This design was run with a modified .lib file in place of the original IHP SG13G2 PDK's. Gate delays, capacitances and power were changed (see the excerpt below), so these are not the results of the original IHP SG13G2. The PDK's .lef, .gds and wire RC files are unchanged.

[config.mk]
export PLATFORM = ihp-sg13g2
export DESIGN_NAME = max_pooling_layer
export DESIGN_NICKNAME = d
export VERILOG_FILES = /design/src/rtl/max_pooling_layer.sv
export SDC_FILE = /design/constraint.sdc
export NUM_CORES = 1
export LEC_CHECK = 0
export BUFFER_PORTS_ARGS = -buffer_cell sg13g2_buf_2
export CORE_AREA = 22 22 85 88
export CTS_CLUSTER_DIAMETER = 80
export DETAILED_ROUTE_END_ITERATION = 7
export DIE_AREA = 0 0 107 110
export GPL_TIMING_DRIVEN = 0
export LIB_FILES = /design/modified/sg13g2_stdcell_typ_1p20V_25C.lib
export SLEW_MARGIN = 20
export SYNTH_ARGS = -nofsm -noshare
export SYNTH_HDL_FRONTEND = slang
export SYNTH_SLANG_ARGS = --single-unit
[constraint.sdc]
create_clock -name clk -period 1 [get_ports clk]
set_input_delay 0.1 -clock clk [delete_from_list [all_inputs] [get_ports clk]]
set_output_delay 0.1 -clock clk [all_outputs]
set_load 0.03 [all_outputs]
[src/rtl/max_pooling_layer.sv]
// max_pooling_layer
//   Streaming 2x2, stride-2 max-pooling stage. Takes a raster-ordered
//   feature-map stream with one pixel per channel on each accepted cycle.
//   It emits one pooled pixel per channel for each complete 2x2 window.
//   A line buffer per channel holds the horizontal pair maxima of each even row.
//   A trailing odd column or row is counted but is never pooled.
// Ports
//   clk         rising-edge clock
//   rst         synchronous active-high reset; it wins over clk_en
//   clk_en      global stall; when 0, all state and outputs hold
//   in_valid    input_data carries a pixel (accept = clk_en & in_valid)
//   input_data  channel c in bits [D_WIDTH*(c+1)-1 : D_WIDTH*c], signed
//   output_data pooled pixel, same packing; registered, holds between events
//   out_valid   high for one enabled cycle per pooled pixel
//   out_last    high with out_valid on the final pooled pixel of a frame
module max_pooling_layer #(
  parameter int D_WIDTH    = -1,
  parameter int CHANNELS   = -1,
  parameter int IMAGE_SIZE = -1,
  // Clamped copies keep elaboration legal if a parameter is left at its default.
  localparam int DW  = (D_WIDTH < 2) ? 2 : D_WIDTH,
  localparam int CH  = (CHANNELS < 1) ? 1 : CHANNELS,
  localparam int IMG = (IMAGE_SIZE < 2) ? 2 : IMAGE_SIZE
) (
  input  logic              clk,
  input  logic              rst,
  input  logic              clk_en,
  input  logic              in_valid,
  input  logic [DW*CH-1:0]  input_data,
  output logic [DW*CH-1:0]  output_data,
  output logic              out_valid,
  output logic              out_last
);

  localparam int CW = $clog2(IMG);
  localparam int P  = IMG / 2;
  localparam int IW = (P > 1) ? $clog2(P) : 1;
  localparam int LB = 1 << IW;

  localparam logic [CW-1:0] COORD_LAST = CW'(IMG - 1);
  localparam logic [CW-1:0] POOL_LAST  = CW'(2 * P - 1);
  localparam logic [CW:0]   POOL_LIM   = (CW + 1)'(2 * P);

  function automatic logic signed [DW-1:0] f_smax(input logic signed [DW-1:0] a,
                                                  input logic signed [DW-1:0] b);
    return (a > b) ? a : b;
  endfunction

  logic [CW-1:0]        r_col;
  logic [CW-1:0]        r_row;
  logic signed [DW-1:0] r_hold    [CH];
  logic signed [DW-1:0] r_linebuf [CH][LB];
  logic [DW*CH-1:0]     r_out_data;
  logic                 r_out_valid;
  logic                 r_out_last;

  logic                 w_accept;
  logic                 w_col_last;
  logic                 w_row_last;
  logic                 w_in_pool;
  logic                 w_pool_last;
  logic [IW-1:0]        w_lb_idx;
  logic signed [DW-1:0] w_pix  [CH];
  logic signed [DW-1:0] w_pair [CH];
  logic signed [DW-1:0] w_pool [CH];

  assign w_accept    = clk_en & in_valid;
  assign w_col_last  = (r_col == COORD_LAST);
  assign w_row_last  = (r_row == COORD_LAST);
  assign w_in_pool   = ({1'b0, r_col} < POOL_LIM) && ({1'b0, r_row} < POOL_LIM);
  assign w_pool_last = (r_col == POOL_LAST) && (r_row == POOL_LAST);
  // Any column that reaches the line buffer is < 2P, so col>>1 fits in IW bits.
  assign w_lb_idx    = IW'(r_col >> 1);

  always_comb begin
    for (int c = 0; c < CH; c++) begin
      w_pix[c]  = input_data[c*DW +: DW];
      w_pair[c] = f_smax(r_hold[c], w_pix[c]);
      w_pool[c] = f_smax(w_pair[c], r_linebuf[c][w_lb_idx]);
    end
  end

  always_ff @(posedge clk) begin
    if (rst) begin
      r_col       <= '0;
      r_row       <= '0;
      r_out_data  <= '0;
      r_out_valid <= 1'b0;
      r_out_last  <= 1'b0;
      for (int c = 0; c < CH; c++) r_hold[c] <= '0;
    end else if (clk_en) begin
      r_out_valid <= 1'b0;
      r_out_last  <= 1'b0;
      if (in_valid) begin
        r_col <= w_col_last ? '0 : r_col + 1'b1;
        if (w_col_last) r_row <= w_row_last ? '0 : r_row + 1'b1;
        // The left pixel of every pair is held, on both even and odd rows.
        if (!r_col[0]) begin
          for (int c = 0; c < CH; c++) r_hold[c] <= w_pix[c];
        end
        if (w_in_pool && r_col[0] && r_row[0]) begin
          for (int c = 0; c < CH; c++) r_out_data[c*DW +: DW] <= w_pool[c];
          r_out_valid <= 1'b1;
          r_out_last  <= w_pool_last;
        end
      end
    end
  end

  // The line buffer needs no reset: every entry is written on an even row
  // before the odd row below it reads that entry.
  always_ff @(posedge clk) begin
    if (!rst && w_accept && w_in_pool && r_col[0] && !r_row[0]) begin
      for (int c = 0; c < CH; c++) r_linebuf[c][w_lb_idx] <= w_pair[c];
    end
  end

  assign output_data = r_out_data;
  assign out_valid   = r_out_valid;
  assign out_last    = r_out_last;

endmodule

[ihp-sg13g2_excerpts/config.mk]
# From ihp-sg13g2/config.mk (excerpt)
# The design's config.mk overrides what is set with ?=.
export DONT_USE_CELLS += \
sg13g2_lgcp_1 \
sg13g2_sighold \
sg13g2_slgcp_1 \
sg13g2_dfrbp_2
export IO_PLACER_V ?= Metal2
export IO_PLACER_H ?= Metal3
export CORE_MARGIN ?= 17.5
export PLACE_DENSITY ?= 0.65
export MIN_ROUTING_LAYER    ?= Metal2
export MAX_ROUTING_LAYER    ?= Metal5
[ihp-sg13g2_excerpts/tech.lef]
# From ihp-sg13g2/lef/sg13g2_tech.lef (excerpt)
LAYER Metal1
  TYPE ROUTING ;
  DIRECTION HORIZONTAL ;
  PITCH 0.42 ;
  WIDTH 0.16 ;
END Metal1
LAYER Metal2
  TYPE ROUTING ;
  DIRECTION VERTICAL ;
  PITCH 0.48 ;
  WIDTH 0.20 ;
END Metal2
LAYER Metal3
  TYPE ROUTING ;
  DIRECTION HORIZONTAL ;
  PITCH 0.42 ;
  WIDTH 0.20 ;
END Metal3
LAYER Metal4
  TYPE ROUTING ;
  DIRECTION VERTICAL ;
  PITCH 0.48 ;
  WIDTH 0.20 ;
END Metal4
LAYER Metal5
  TYPE ROUTING ;
  DIRECTION HORIZONTAL ;
  PITCH 0.42 ;
  WIDTH 0.20 ;
END Metal5
# From ihp-sg13g2/lef/sg13g2_stdcell.lef (excerpt)
SITE CoreSite
  CLASS CORE ;
  SIZE 0.48 BY 3.78 ;
END CoreSite
[ihp-sg13g2_excerpts/setRC.tcl]
# From ihp-sg13g2/setRC.tcl (excerpt)
# kohm/um and pF/um, for estimates until the routed wires are extracted.
set_layer_rc -layer Metal2 -resistance 2.53519E-03 -capacitance 1.69121E-04
set_layer_rc -layer Metal3 -resistance 1.54329E-03 -capacitance 1.82832E-04
set_layer_rc -layer Metal4 -resistance 6.31424E-04 -capacitance 1.66454E-04
set_layer_rc -layer Metal5 -resistance 6.84051E-04 -capacitance 8.57431E-05
set_wire_rc -signal -resistance 2.07259E-03 -capacitance 1.73072E-04
set_wire_rc -clock -resistance 2.48603E-03 -capacitance 1.44812E-04
[ihp-sg13g2_excerpts/modified/cells.lib]
/* modified .lib: these are not the original PDK's values */
/* Excerpt of the modified library that the flow read. It holds, for a selection of cell families,
   the type with the most instances after synthesis of run 1. It also covers part of the worst setup
   path after synthesis of run 1. Some of that path's arcs have their delay table, with only the
   index points near the path's slews and loads. Where several tables fit an arc's edges, the
   slowest sets its delay; tables that set no delay on this path are left out. Further tables are
   examples, with their first few index points only. Everything else is left out. */
/* /design/modified/sg13g2_stdcell_typ_1p20V_25C.lib (modified) */
library (sg13g2_stdcell_typ_1p20V_25C) {
  delay_model : table_lookup;
  capacitive_load_unit (1,pf);
  leakage_power_unit : "1pW";
  time_unit : "1ns";
  voltage_unit : "1V";
  nom_voltage : 1.2;
  power_lut_template (POWER_7x7ds1) {
    variable_1 : input_transition_time;
    variable_2 : total_output_net_capacitance;
  }
  lu_table_template (TIMING_DELAY_7x7ds1) {
    variable_1 : input_net_transition;
    variable_2 : total_output_net_capacitance;
  }
  power_lut_template (passive_POWER_7x1ds1) {
    variable_1 : input_transition_time;
  }
  cell (sg13g2_a21oi_1) {
    area : 9.072;
    cell_leakage_power : 208.348;
    pin (Y) {
      direction : "output";
      function : "!((A1*A2)+B1)";
      timing () {
        related_pin : "B1";
        timing_sense : negative_unate;
        timing_type : combinational;
        when : "(A1 * !A2)";
        cell_fall (TIMING_DELAY_7x7ds1) {
          index_1 ("0.0186, 0.0966, 0.174");
          index_2 ("0.001, 0.0234");
          values ( \
            "0.0273812, 0.0914543", \
            "0.0541797, 0.148243", \
            "0.0684402, 0.190673" \
          );
        }
      }
      internal_power () {
        related_pin : "B1";
        rise_power (POWER_7x7ds1) {
          index_1 ("0.0186, 0.0966");
          index_2 ("0.001, 0.0234, 0.039");
          values ( \
            "0.00125672, 0.00150747, 0.00148434", \
            "0.00122341, 0.00136801, 0.00139492" \
          );
        }
      }
    }
    pin (A1) {
      direction : "input";
      capacitance : 0.00286322;
    }
    pin (A2) {
      direction : "input";
      capacitance : 0.00289702;
    }
    pin (B1) {
      direction : "input";
      capacitance : 0.00273438;
    }
  }
  cell (sg13g2_buf_1) {
    area : 7.2576;
    cell_leakage_power : 110.317;
    pin (X) {
      direction : "output";
      function : "A";
      timing () {
        related_pin : "A";
        timing_sense : positive_unate;
        timing_type : combinational;
        cell_rise (TIMING_DELAY_7x7ds1) {
          index_1 ("0.0186, 0.0966, 0.174");
          index_2 ("0.001, 0.0234");
          values ( \
            "0.0934377, 0.216792", \
            "0.155992, 0.280549", \
            "0.195121, 0.321065" \
          );
        }
      }
    }
    pin (A) {
      direction : "input";
      capacitance : 0.00244446;
    }
  }
  cell (sg13g2_dfrbpq_1) {
    area : 48.9888;
    cell_leakage_power : 775.984;
    pin (Q) {
      direction : "output";
      function : "IQ";
      timing () {
        related_pin : "CLK";
        timing_sense : non_unate;
        timing_type : rising_edge;
        cell_rise (TIMING_DELAY_7x7ds1) {
          index_1 ("0.0186, 0.0966");
          index_2 ("0.001, 0.0234, 0.039");
          values ( \
            "0.175069, 0.248143, 0.296657", \
            "0.217149, 0.290866, 0.33951" \
          );
        }
      }
    }
    pin (CLK) {
      direction : "input";
      capacitance : 0.00304665;
      internal_power () {
        rise_power (passive_POWER_7x1ds1) {
          index_1 ("0.0186, 0.0966");
          values ( \
            "0.00905838, 0.00874161" \
          );
        }
      }
    }
    pin (D) {
      direction : "input";
      capacitance : 0.00156158;
    }
    pin (RESET_B) {
      direction : "input";
      capacitance : 0.00559533;
    }
    ff (IQ,IQN) {
      clear : "RESET_B'";
      clocked_on : "CLK";
      next_state : "D";
    }
  }
  cell (sg13g2_inv_1) {
    area : 5.4432;
    cell_leakage_power : 105.215;
    pin (Y) {
      direction : "output";
      function : "!(A)";
      timing () {
        related_pin : "A";
        timing_sense : negative_unate;
        timing_type : combinational;
        cell_rise (TIMING_DELAY_7x7ds1) {
          index_1 ("0.0186, 0.0966, 0.174");
          index_2 ("0.001, 0.0234");
          values ( \
            "0.0234438, 0.0967825", \
            "0.0454101, 0.145212", \
            "0.0563836, 0.183574" \
          );
        }
      }
    }
    pin (A) {
      direction : "input";
      capacitance : 0.00278143;
    }
  }
  cell (sg13g2_mux2_1) {
    area : 18.144;
    cell_leakage_power : 431.093;
    pin (X) {
      direction : "output";
      function : "(!S*A0)+(S*A1)";
      timing () {
        related_pin : "A0";
        timing_sense : positive_unate;
        timing_type : combinational;
        cell_rise (TIMING_DELAY_7x7ds1) {
          index_1 ("0.0186, 0.0966, 0.174");
          index_2 ("0.001, 0.0234");
          values ( \
            "0.0956479, 0.181146", \
            "0.138643, 0.224544", \
            "0.167901, 0.254883" \
          );
        }
      }
    }
    pin (A0) {
      direction : "input";
      capacitance : 0.00264152;
    }
    pin (A1) {
      direction : "input";
      capacitance : 0.00274038;
    }
    pin (S) {
      direction : "input";
      capacitance : 0.00479779;
    }
  }
  cell (sg13g2_nand2_1) {
    area : 7.2576;
    cell_leakage_power : 114.556;
    pin (Y) {
      direction : "output";
      function : "!(A*B)";
    }
    pin (A) {
      direction : "input";
      capacitance : 0.00308795;
    }
    pin (B) {
      direction : "input";
      capacitance : 0.00318659;
    }
  }
  cell (sg13g2_nand4_1) {
    area : 10.8864;
    pin (Y) {
      direction : "output";
      function : "!(A*B*C*D)";
      timing () {
        related_pin : "B";
        timing_sense : negative_unate;
        timing_type : combinational;
        cell_fall (TIMING_DELAY_7x7ds1) {
          index_1 ("0.0186, 0.0966, 0.174, 0.3294");
          index_2 ("0.001, 0.0234, 0.039");
          values ( \
            "0.0819067, 0.286578, 0.427262", \
            "0.11167, 0.323409, 0.464783", \
            "0.132866, 0.358334, 0.500748", \
            "0.163493, 0.421852, 0.57021" \
          );
        }
      }
    }
    pin (A) {
      direction : "input";
      capacitance : 0.003072;
    }
    pin (B) {
      direction : "input";
      capacitance : 0.00322106;
    }
    pin (C) {
      direction : "input";
      capacitance : 0.0032411;
    }
    pin (D) {
      direction : "input";
      capacitance : 0.00320929;
    }
  }
  cell (sg13g2_nor2_1) {
    area : 7.2576;
    cell_leakage_power : 99.5082;
    pin (Y) {
      direction : "output";
      function : "!(A+B)";
      timing () {
        related_pin : "A";
        timing_sense : negative_unate;
        timing_type : combinational;
        cell_rise (TIMING_DELAY_7x7ds1) {
          index_1 ("0.174, 0.3294");
          index_2 ("0.001, 0.0234");
          values ( \
            "0.138888, 0.409217", \
            "0.166742, 0.493766" \
          );
        }
      }
    }
    pin (A) {
      direction : "input";
      capacitance : 0.0026758;
    }
    pin (B) {
      direction : "input";
      capacitance : 0.00256877;
    }
  }
  cell (sg13g2_o21ai_1) {
    area : 9.072;
    cell_leakage_power : 272.276;
    pin (Y) {
      direction : "output";
      function : "!((A1+A2)*B1)";
      timing () {
        related_pin : "A1";
        timing_sense : negative_unate;
        timing_type : combinational;
        cell_rise (TIMING_DELAY_7x7ds1) {
          index_1 ("0.0186, 0.0966");
          index_2 ("0.001, 0.0234, 0.039");
          values ( \
            "0.127667, 0.427128, 0.632179", \
            "0.182115, 0.489021, 0.694614" \
          );
        }
      }
      internal_power () {
        related_pin : "B1";
        rise_power (POWER_7x7ds1) {
          index_1 ("0.0186, 0.0966");
          index_2 ("0.001, 0.0234");
          values ( \
            "0.00131187, 0.00170969", \
            "0.00119306, 0.00152686" \
          );
        }
      }
    }
    pin (A1) {
      direction : "input";
      capacitance : 0.00273096;
    }
    pin (A2) {
      direction : "input";
      capacitance : 0.00270589;
    }
    pin (B1) {
      direction : "input";
      capacitance : 0.0025998;
    }
  }
  cell (sg13g2_or3_1) {
    area : 12.7008;
    cell_leakage_power : 135.335;
    pin (X) {
      direction : "output";
      function : "(A+B+C)";
      timing () {
        related_pin : "A";
        timing_sense : positive_unate;
        timing_type : combinational;
        cell_rise (TIMING_DELAY_7x7ds1) {
          index_1 ("0.0186, 0.0966");
          index_2 ("0.001, 0.0234");
          values ( \
            "0.0910245, 0.186398", \
            "0.148673, 0.244603" \
          );
        }
      }
    }
    pin (A) {
      direction : "input";
      capacitance : 0.0025164;
    }
    pin (B) {
      direction : "input";
      capacitance : 0.0024518;
    }
    pin (C) {
      direction : "input";
      capacitance : 0.00233099;
    }
  }
  cell (sg13g2_tiehi) {
    area : 7.2576;
    cell_leakage_power : 124.261;
    pin (L_HI) {
      direction : "output";
      function : "1";
    }
  }
  cell (sg13g2_xor2_1) {
    area : 14.5152;
    cell_leakage_power : 197.754;
    pin (X) {
      direction : "output";
      function : "(A^B)";
      timing () {
        related_pin : "A";
        timing_sense : non_unate;
        timing_type : combinational;
        cell_rise (TIMING_DELAY_7x7ds1) {
          index_1 ("0.0186, 0.0966, 0.174");
          index_2 ("0.001, 0.0234");
          values ( \
            "0.0728205, 0.236427", \
            "0.108301, 0.277471", \
            "0.130014, 0.312021" \
          );
        }
      }
    }
    pin (A) {
      direction : "input";
      capacitance : 0.00442386;
    }
    pin (B) {
      direction : "input";
      capacitance : 0.00395442;
    }
  }
}
# results with the modified .lib
# == The excerpt's cells in the synthesized netlist of run 1 ==
# synth_cell_usage
cell_type,n,area_um2
dfrbpq_1,9,440.9
a21oi_1,5,45.4
o21ai_1,5,45.4
nand2_1,5,36.3
nor2_1,5,36.3
inv_1,4,21.8
xor2_1,2,29.0
mux2_1,1,18.1
or3_1,1,12.7
nand4_1,1,10.9
buf_1,1,7.3
tiehi,1,7.3
other types (6),9,97.9
total,49,809.1

# == Slew, load and delay along the worst setup path after synthesis of run 1 ==
# Ideal clock, no wire load.
# synth_launch
path_kind,flip-flop to flip-flop
launch_clock_arrival_ns,0.0000
# synth_arcs
cell_type,pins,edge_in_out,in_slew_ns,load_pF,cell_delay_ns
dfrbpq_1,CLK->Q,rise->rise,0.0000,0.0192,0.2242
nand4_1,B->Y,rise->fall,0.0974,0.0139,0.2341
nor2_1,A->Y,fall->rise,0.2175,0.0028,0.1697
a21oi_1,B1->Y,rise->fall,0.1157,0.0048,0.0748
nor2_2,B->Y,fall->rise,0.0882,0.0016,0.0909
# synth_capture
t_arrival_ns,0.7937
required_ns,0.8528
setup_slack_ns,0.0590

# results with the modified .lib
==> qor.csv, run 1 <==
metric,value,unit
critPathLaunch,r_row,
yosys.area.top_type,dfrbpq_1,
hold_viol_final,0,
nNetsFinal,82,
crit_required,1.20,ns
wire_per_inst,20.49,µm
cts_root_buffer,buf_2,
fin_crit,1.031,ns
power_density,570.0,mW/mm²
antenna_cells,0,
drt_iter0_markers,30,
syn_area,809.2,µm²
grt_first_pass_wirelength,2.383,mm
vias,384,
setup_viol,2,
drv_fanout,0,
hpwlAfterDp,1.151,mm
tns,-0.04521,ns
areaGrowthSynthToFinish,31.61,%
combinationalPowerShare,7.5,%
layout-drive-gt1-share,28.00,%
seq_area,451.8,µm²
startpoint_type,flop,
relSlewSlack,88.34,%
htree_levels,1,
power_switching_share,20.70,%
utilization,26.36,%
clk_latency,0.33,ns
timing.final.crit_share,103.1,%
die-area,0.01177,mm²
hp-start,input_data[0],
hold_class,input pin to flop,
io_pins,10,
clkPwrFrac,22.2,%
grt_pass1_vias,413,
cts_buffers,3,
yosysSeqAreaShare,54.49,%
clkTransAtPathRegs,0.12,ns
fp.dieW,107,µm
design.core.area,0.004041,mm²
setup_ws,-0.03068,ns
tightest_slew,0.2925,ns
taps,0,
via_per_inst,5.120,
cts.path.max_buffers,2,
crit_type,flop to flop,
stdcell_count,75,
status,"complete, but fails checks",
ys_warn_count,2,
final_cell_mix,"buf_2 (11), tiehi (9), dfrbpq_2 (6), buf_1 (6)",
violations,negative setup slack,
grt.busiest_layer,Metal2,
wirelength,1.537,mm
dpl_cell_area,948.9,µm²
timing.rr.start,r_row,
multi_input_area,335.7,µm²
whs,0.05512,ns
ir_worst_vdd,5.112,mV
gp_congestion,0.4926,
final_max_slew_viol_count,0,
fillers,293,
power.internal,481.1,µW
switchingPower,125.6,µW
grt_use_metal2,4.453,%
fin_skew,0.003614,ns
syn_avg_cell_area,16.51,µm²
io_buffer_count,9,
start_util,20.03,%
cts_sinks,9,
grtUsagemetal3,3.567,%
crit_fanout,5,
fin_area,0.001065,mm²
cts_tree,built,
dp.cells,66,
grtUsageTotal,1.986,%
ant_nets,0,
ys_seq_elements,9,
drt-pass1-iter-count,2,
critPathArrivalTime,1.23,ns
seqPwrFrac,70.3,%
rows,17,
final_common_cell,buf_2,
die_y,110,µm
grt_start_max_net_pins,9,
max_clock_freq,970.2,MHz
drc,0,
grtUsagemetal4,0,%
postSynthCellCount,49,
antenna_found_initial,0,
ys_types,18,
synth_top_area_share,54.49,%
worst_setup_path_end_kind,flop,
rsz0062_at_grt,yes,
overflow,0,
max_cap_viol_count,0,
synth.area.top_cells,"dfrbpq_1 (54%), a21oi_1 (5.6%), o21ai_1 (5.6%)",
power.leakage,392.5,nW
-- critical path, stage by stage, from the launching register on --
cell      delay, ns
dfrbpq_2       0.26
nand4_1        0.27
nor2_1         0.18
a21oi_1        0.09
nor2_2         0.10
-- repair_timing --
item,in CTS,in global routing
pin swaps,3,3
resized for setup,5,5
setup buffers,4,2
setup endpoints to repair,5,8
hold buffers,0,0
-- stage by stage --
| stage | worst slack (ns) | total power, mW |
|---|---|---|
| 5_1_grt | -0.1200 | 0.6337 |
| 3_5_place_dp | -0.1057 | 0.4768 |
| 4_1_cts | -0.05414 | 0.6103 |
| 6_report | -0.03068 | 0.6071 |
| 3_3_place_gp | -0.07963 | 0.4734 |
| 2_1_floorplan | 0.05902 | 0.4579 |
-- sequential cells by signal, summed over array words and instances (netlist names) --
name,flops
r_row,1
output_data,2
r_linebuf,2
r_hold,2
r_col,1
out_last,1
-- layer usage --
layer / routed length [µm] / vias to the layer above
Metal2: 785 / 161
Metal4: 12 / 0
Metal5: 0 / -
Metal3: 739 / 4
Metal1: - / 219
-- final timing paths --
kind	cells after the start	to	slack [ns]
worst max-delay path	4	output_data[1]	-0.03
worst max register to register	4	output_data[1]	-0.03
worst min register to register	2	output_data[0]	0.38
worst min-delay path	3	r_hold[0][0]	0.06
-- kinds of logic (layout without fill, tap and decap cells) --
kind of cell / count (synthesis) / after routing / synth area share (%)
other: 1 / 9 / 0.8969
and+or+nand+nor: 17 / 17 / 17.71
xor gates and xnor gates: 2 / 2 / 3.588
DFF: 9 / 9 / 54.49
muxes: 1 / 1 / 2.242
AOI/OAI and AO/OA: 14 / 14 / 17.48
buffers and inverters: 5 / 23 / 3.588
-- power groups by stage --
stage          registers (mW)  clock network (mW)  logic [mW]
2_1_floorplan           0.434                   0      0.0239
3_3_place_gp            0.437                   0      0.0366
3_5_place_dp            0.438                   0      0.0390
4_1_cts                 0.426               0.142      0.0430
5_1_grt                 0.428               0.153      0.0528
6_report                0.426               0.135      0.0458
-- cell usage after synthesis --
cell type  n
inv_1      4
tiehi      1
xor2_1     2
a221oi_1   2
nor2_1     5
nor2b_1    1
a21oi_1    5
nand4_1    1
dfrbpq_1   9
or3_1      1
a22oi_1    2
o21ai_1    5
mux2_1     1
buf_1      1
nor2_2     1
nand2b_1   1
nand2_1    5
nand3_1    2
-- layout make-up --
cell class	count	share of cell area, %
Sequential cell	9	42.42
Multi-Input combinational cell	34	31.52
Timing Repair Buffer	15	14.48
Tie cell	9	6.133
Clock buffer	4	3.407
Inverter	4	2.044
Power figures use the tool's default switching activity.
==> run 2, diff against run 1 <==
--- a/config.mk
+++ b/config.mk
@@ -13,4 +13,5 @@
 export GPL_TIMING_DRIVEN = 0
 export LIB_FILES = /design/modified/sg13g2_stdcell_typ_1p20V_25C.lib
+export PLACE_DENSITY = 0.38
 export SLEW_MARGIN = 20
 export SYNTH_ARGS = -nofsm -noshare
==> constraint.sdc (replaced) <==
create_clock -name clk -period 1 [get_ports clk]
set_input_delay 0.1 -clock clk [delete_from_list [all_inputs] [get_ports clk]]
set_output_delay 0.1 -clock clk [all_outputs]
set_load 0.1 [all_outputs]
# results with the modified .lib
==> qor.csv, run 2 (same netlist as run 1, synthesis figures left out) <==
metric,value,unit,change
via_per_inst,5.093,,-0.52%
rows,17,,unchanged
fin_area,0.001141,mm²,+7.2%
dpl_cell_area,967.1,µm²,+1.9%
fp.dieW,107,µm,unchanged
layout-drive-gt1-share,30.67,%,+2.7 points
path_delay_family,buffers and inverters,,
tns,-0.05995,ns,-0.01474 ns
crit_fanout,3,,-2
timing.final.crit_share,103.3,%,+0.20 points
setup_ws,-0.03270,ns,-0.002027 ns
die-area,0.01177,mm²,unchanged
htree_levels,1,,unchanged
tightest_slew,0.2037,ns,-0.08875 ns
vias,382,,-0.52%
cts.path.max_buffers,2,,unchanged
clkTransAtPathRegs,0.12,ns,about the same
slowest_stage,dfrbpq_2,,
crit_type,flop to output port,,
worst_setup_path_end_kind,output port,,
final_cell_mix,"buf_2 (9), tiehi (9)",,
drc,0,,unchanged
grt_first_pass_wirelength,2.404,mm,+0.88%
design.core.area,0.004041,mm²,unchanged
antenna_cells,0,,unchanged
cts_buffers,3,,unchanged
antenna_found_initial,0,,unchanged
die_y,110,µm,unchanged
max_cap_viol_count,0,,unchanged
start_util,20.03,%,unchanged
cts_tree,built,,
cts_sinks,9,,unchanged
taps,0,,unchanged
nNetsFinal,82,,unchanged
setup_viol,3,,+1
drv_fanout,0,,unchanged
place_ws,-0.1274,ns,-0.02171 ns
worst-path-buf-inv,2,,+2
status,"complete, but fails checks",,
power_density,531.0,mW/mm²,-6.8%
overflow,0,,unchanged
hold_class,input pin to flop,,
max_stage_delay,0.27,ns,about the same
hpwlAfterDp,1.163,mm,+1.1%
areaGrowthSynthToFinish,41.03,%,
startpoint_type,flop,,
cts_root_buffer,buf_2,,
rsz0062_at_grt,yes,,
drt_iter0_markers,6,,-80%
drt-pass1-iter-count,3,,+1
fillers,291,,-0.68%
gp_congestion,0.4531,,-8.0%
grt_pass1_vias,408,,-1.2%
grtUsageTotal,1.995,%,+0.0090 points
clk_latency,0.34,ns,about the same
io_buffer_count,9,,unchanged
ant_nets,0,,unchanged
crit_required,0.90,ns,-0.30 ns
max_clock_freq,968.3,MHz,-0.20%
hold_viol_final,0,,unchanged
final_max_slew_viol_count,0,,unchanged
power.leakage,382.6,nW,-2.5%
fin_crit,1.033,ns,+0.002027 ns
wirelength,1.521,mm,-1.0%
relSlewSlack,91.88,%,+3.5 points
ir_worst_vdd,2.471,mV,-52%
grt_start_max_net_pins,9,,unchanged
violations,negative setup slack,,
wire_per_inst,20.28,µm,-1.0%
crit_chain,"buf_8, buf_16",,
critPathArrivalTime,0.93,ns,-0.30 ns
io_pins,10,,unchanged
fin_skew,0.01293,ns,+0.009315 ns
-- run 2: power breakdown --
group          total (mW)  switching (mW)  internal [mW]
logic              0.0459          0.0290         0.0168
clock network       0.135          0.0858         0.0484
registers           0.426          0.0108          0.415
-- run 2: timing repair --
item,in CTS,in global routing
setup endpoints to repair,8,11
pin swaps,3,3
hold buffers,0,0
setup buffers,3,2
gates resized for setup,12,5
-- run 2: per-stage QoR --
step	total power, mW	std cells	hold WS, ns	util [%]
2_1_floorplan	0.4588	57	0.1622	-
3_3_place_gp	0.4784	66	0.3475	23.93
3_5_place_dp	0.4787	66	0.3577	23.93
4_1_cts	0.6145	73	0.01718	27.39
5_1_grt	0.6394	75	0.01899	28.24
6_report	0.6060	75	0.02683	28.24
-- run 2: path summary, 6_finish.rpt --
| path | start | endpoint | slack, ns | depth (start not counted) |
|---|---|---|---|---|
| setup reg to reg | r_col | output_data[0] | -0.02 | 4 |
| hold / removal | input_data[0] | r_hold[0][0] | 0.03 | 3 |
| hold reg to reg | r_linebuf[0][0] | r_linebuf[0][0] | 0.41 | 1 |
| setup / recovery | out_last | out_valid | -0.03 | 2 |
-- run 2: cell type report --
class                           instances  area [µm²]  share of cell area [%]
Sequential cell                         9       450.0                   39.43
Tie cell                                9       65.32                   5.723
Inverter                                4       27.22                   2.385
Clock buffer                            4       36.29                   3.180
Buffer                                  1       23.59                   2.067
Timing Repair Buffer                   14       197.8                   17.33
Multi-Input combinational cell         34       341.1                   29.89
-- run 2: tightest hold or removal path: cells and delay by family --
| kind | cells | cell delay [ns] |
|---|---|---|
| compound gates | 1 | 0.06 |
| buf+inv | 1 | 0.12 |
| simple gates | 1 | 0.05 |
-- run 2: metal layers --
layer / share of wire, % / wire length [µm] / up-vias / track usage, %
Metal1: - / - / 219 / -
Metal2: 63 / 960 / 161 / 5.556
Metal5: 0 / 0 / - / 0
Metal4: 0.53 / 8 / 0 / 0
Metal3: 36 / 552 / 2 / 2.739
==> run 3, diff against run 2 <==
- BUFFER_PORTS_ARGS: -buffer_cell sg13g2_buf_2 -> -buffer_cell sg13g2_buf_4
# results with the modified .lib
==> qor.csv, run 3 (same netlist as run 1, synthesis figures left out) <==
metric,value,unit,change
critPathArrivalTime,0.95,ns,+0.02 ns
slowest_stage,dfrbpq_2,,
layout-drive-gt1-share,28.75,%,-1.9 points
switchingPower,131.9,µW,+4.9%
io_buffer_count,9,,unchanged
startpoint_type,flop,,
drt-pass1-iter-count,4,,+1
finalPower,618.6,µW,+2.1%
worst-path-buf-inv,2,,unchanged
taps,0,,unchanged
power_switching_share,21.32,%,+0.58 points
fillers,283,,-2.7%
fp.dieW,107,µm,unchanged
max_cap_viol_count,0,,unchanged
timing.final.crit_share,104.6,%,+1.3 points
worst_setup_path_end_kind,output port,,
wire_per_inst,19.99,µm,-1.4%
hpwlAfterDp,1.133,mm,-2.6%
max_stage_delay,0.28,ns,about the same
power.leakage,372.1,nW,-2.8%
antenna_found_initial,0,,unchanged
final_common_cell,tiehi,,
clkPwrFrac,22.7,%,+0.5 points
fin_crit,1.046,ns,+0.01311 ns
cts_root_buffer,buf_2,,
design.core.area,0.004041,mm²,unchanged
rsz0062_at_grt,yes,,
via_per_inst,5.025,,-1.3%
setup_viol,2,,-1
gp_congestion,0.4531,,unchanged
relSlewSlack,92.52,%,+0.64 points
power_density,503.6,mW/mm²,-5.2%
dp.cells,66,,unchanged
crit_fanout,3,,unchanged
dpl_cell_area,0.001016,mm²,+5.1%
stdcell_count,80,,+6.7%
crit_type,flop to output port,,
htree_levels,1,,unchanged
drv_fanout,0,,unchanged
start_util,20.03,%,unchanged
die_y,110,µm,unchanged
whs,0.009839,ns,-0.01699 ns
setup_ws,-0.04581,ns,-0.01311 ns
die-area,0.01177,mm²,unchanged
overflow,0,,unchanged
final_max_slew_viol_count,0,,unchanged
nNetsFinal,87,,+6.1%
cts_sinks,9,,unchanged
cts_tree,built,,
final_cell_mix,"tiehi (9), buf_1 (7)",,
grtUsageTotal,2.103,%,+0.11 points
clk_latency,0.34,ns,about the same
cts_buffers,3,,unchanged
tightest_slew,0.1876,ns,-0.01615 ns
max_clock_freq,956.2,MHz,-1.3%
grt_first_pass_wirelength,2.505,mm,+4.2%
antenna_cells,0,,unchanged
clkTransAtPathRegs,0.11,ns,about the same
combinationalPowerShare,8.6,%,+1.0 points
io_pins,10,,unchanged
crit_chain,"buf_8, buf_16",,
fin_skew,0.005390,ns,-0.007539 ns
drc,0,,unchanged
utilization,30.40,%,+2.2 points
power.internal,486.4,µW,+1.3%
wirelength,1.599,mm,+5.1%
rows,17,,unchanged
fin_area,0.001228,mm²,+7.6%
grt_pass1_vias,406,,-0.49%
vias,402,,+5.2%
cts.path.max_buffers,2,,unchanged
areaGrowthSynthToFinish,51.79,%,
drt_iter0_markers,21,,+15
crit_required,0.90,ns,about the same
ant_nets,0,,unchanged
path_delay_family,buffers and inverters,,
violations,negative setup slack,,
hold_class,input pin to flop,,
seqPwrFrac,68.8,%,-1.4 points
ir_worst_vdd,1.881,mV,-24%
hold_viol_final,0,,unchanged
status,"complete, but fails checks",,
grt_start_max_net_pins,9,,unchanged
[run 3: changes by cell type in the layout (fill, tap and decap cells not counted)]
| cell | before | now |
|---|---|---|
| buf_1 | 5 | 7 |
| buf_2 | 9 | 4 |
| buf_4 | 0 | 5 |
| dlygate4sd3_1 | 0 | 3 |
| inv_2 | 0 | 1 |
| inv_4 | 1 | 0 |
[run 3: what timing repair did]
item / in CTS / in global routing
resized for setup: 6 / 6
hold endpoints to repair: 1 / 3
hold buffers: 1 / 2
setup buffers: 5 / 2
pin swaps: 3 / 9
endpoints found under the setup margin: 8 / 11
[run 3: power by group through the flow]
stage	logic (mW)	clock network, mW	registers [mW]
after floorplan	0.0241	0	0.435
after global placement	0.0425	0	0.438
after detailed placement	0.0426	0	0.438
after CTS	0.0480	0.147	0.425
after global routing	0.0625	0.162	0.428
final	0.0529	0.140	0.425
[run 3: metrics by stage]
step                      worst slack [ns]  TNS (ns)
after floorplan                    0.03730         0
after global placement            -0.09947   -0.2229
after detailed placement           -0.1240   -0.2556
after CTS                         -0.05615   -0.2377
after global routing               -0.1107   -0.4659
final                             -0.04581  -0.05227
[run 3: area by class of cell]
cell class	count	area (µm²)	share of cell area [%]
flip-flops and latches	9	450.0	36.63
multi-input cells	34	341.1	27.77
repair buffers	19	288.5	23.49
tie cells	9	65.32	5.318
clock buffers	4	36.29	2.954
plain buffers	1	23.59	1.920
inverters	4	23.59	1.920
[run 3: worst paths after layout]
| kind | depth (start not counted) | end | from | slack (ns) |
|---|---|---|---|---|
| worst min register to register | 2 | output_data[0] | output_data[0] | 0.41 |
| worst max register to register | 4 | output_data[0] | r_col | -0.01 |
| worst max-delay path | 2 | out_valid | out_last | -0.05 |
| worst min-delay path | 2 | output_data[1] | rst | 0.01 |
[run 3: layer usage]
metal / routed length, µm / global-route usage (%)
Metal2: 943 / 5.964
Metal3: 607 / 2.803
Metal4: 48 / 0
Metal5: 0 / 0
[run 3: worst register-to-register path, stage by stage, from the launching register on]
cell,delay (ns)
dfrbpq_2,0.25
nand4_1,0.19
buf_1,0.24
a21oi_1,0.10
a221oi_1,0.10
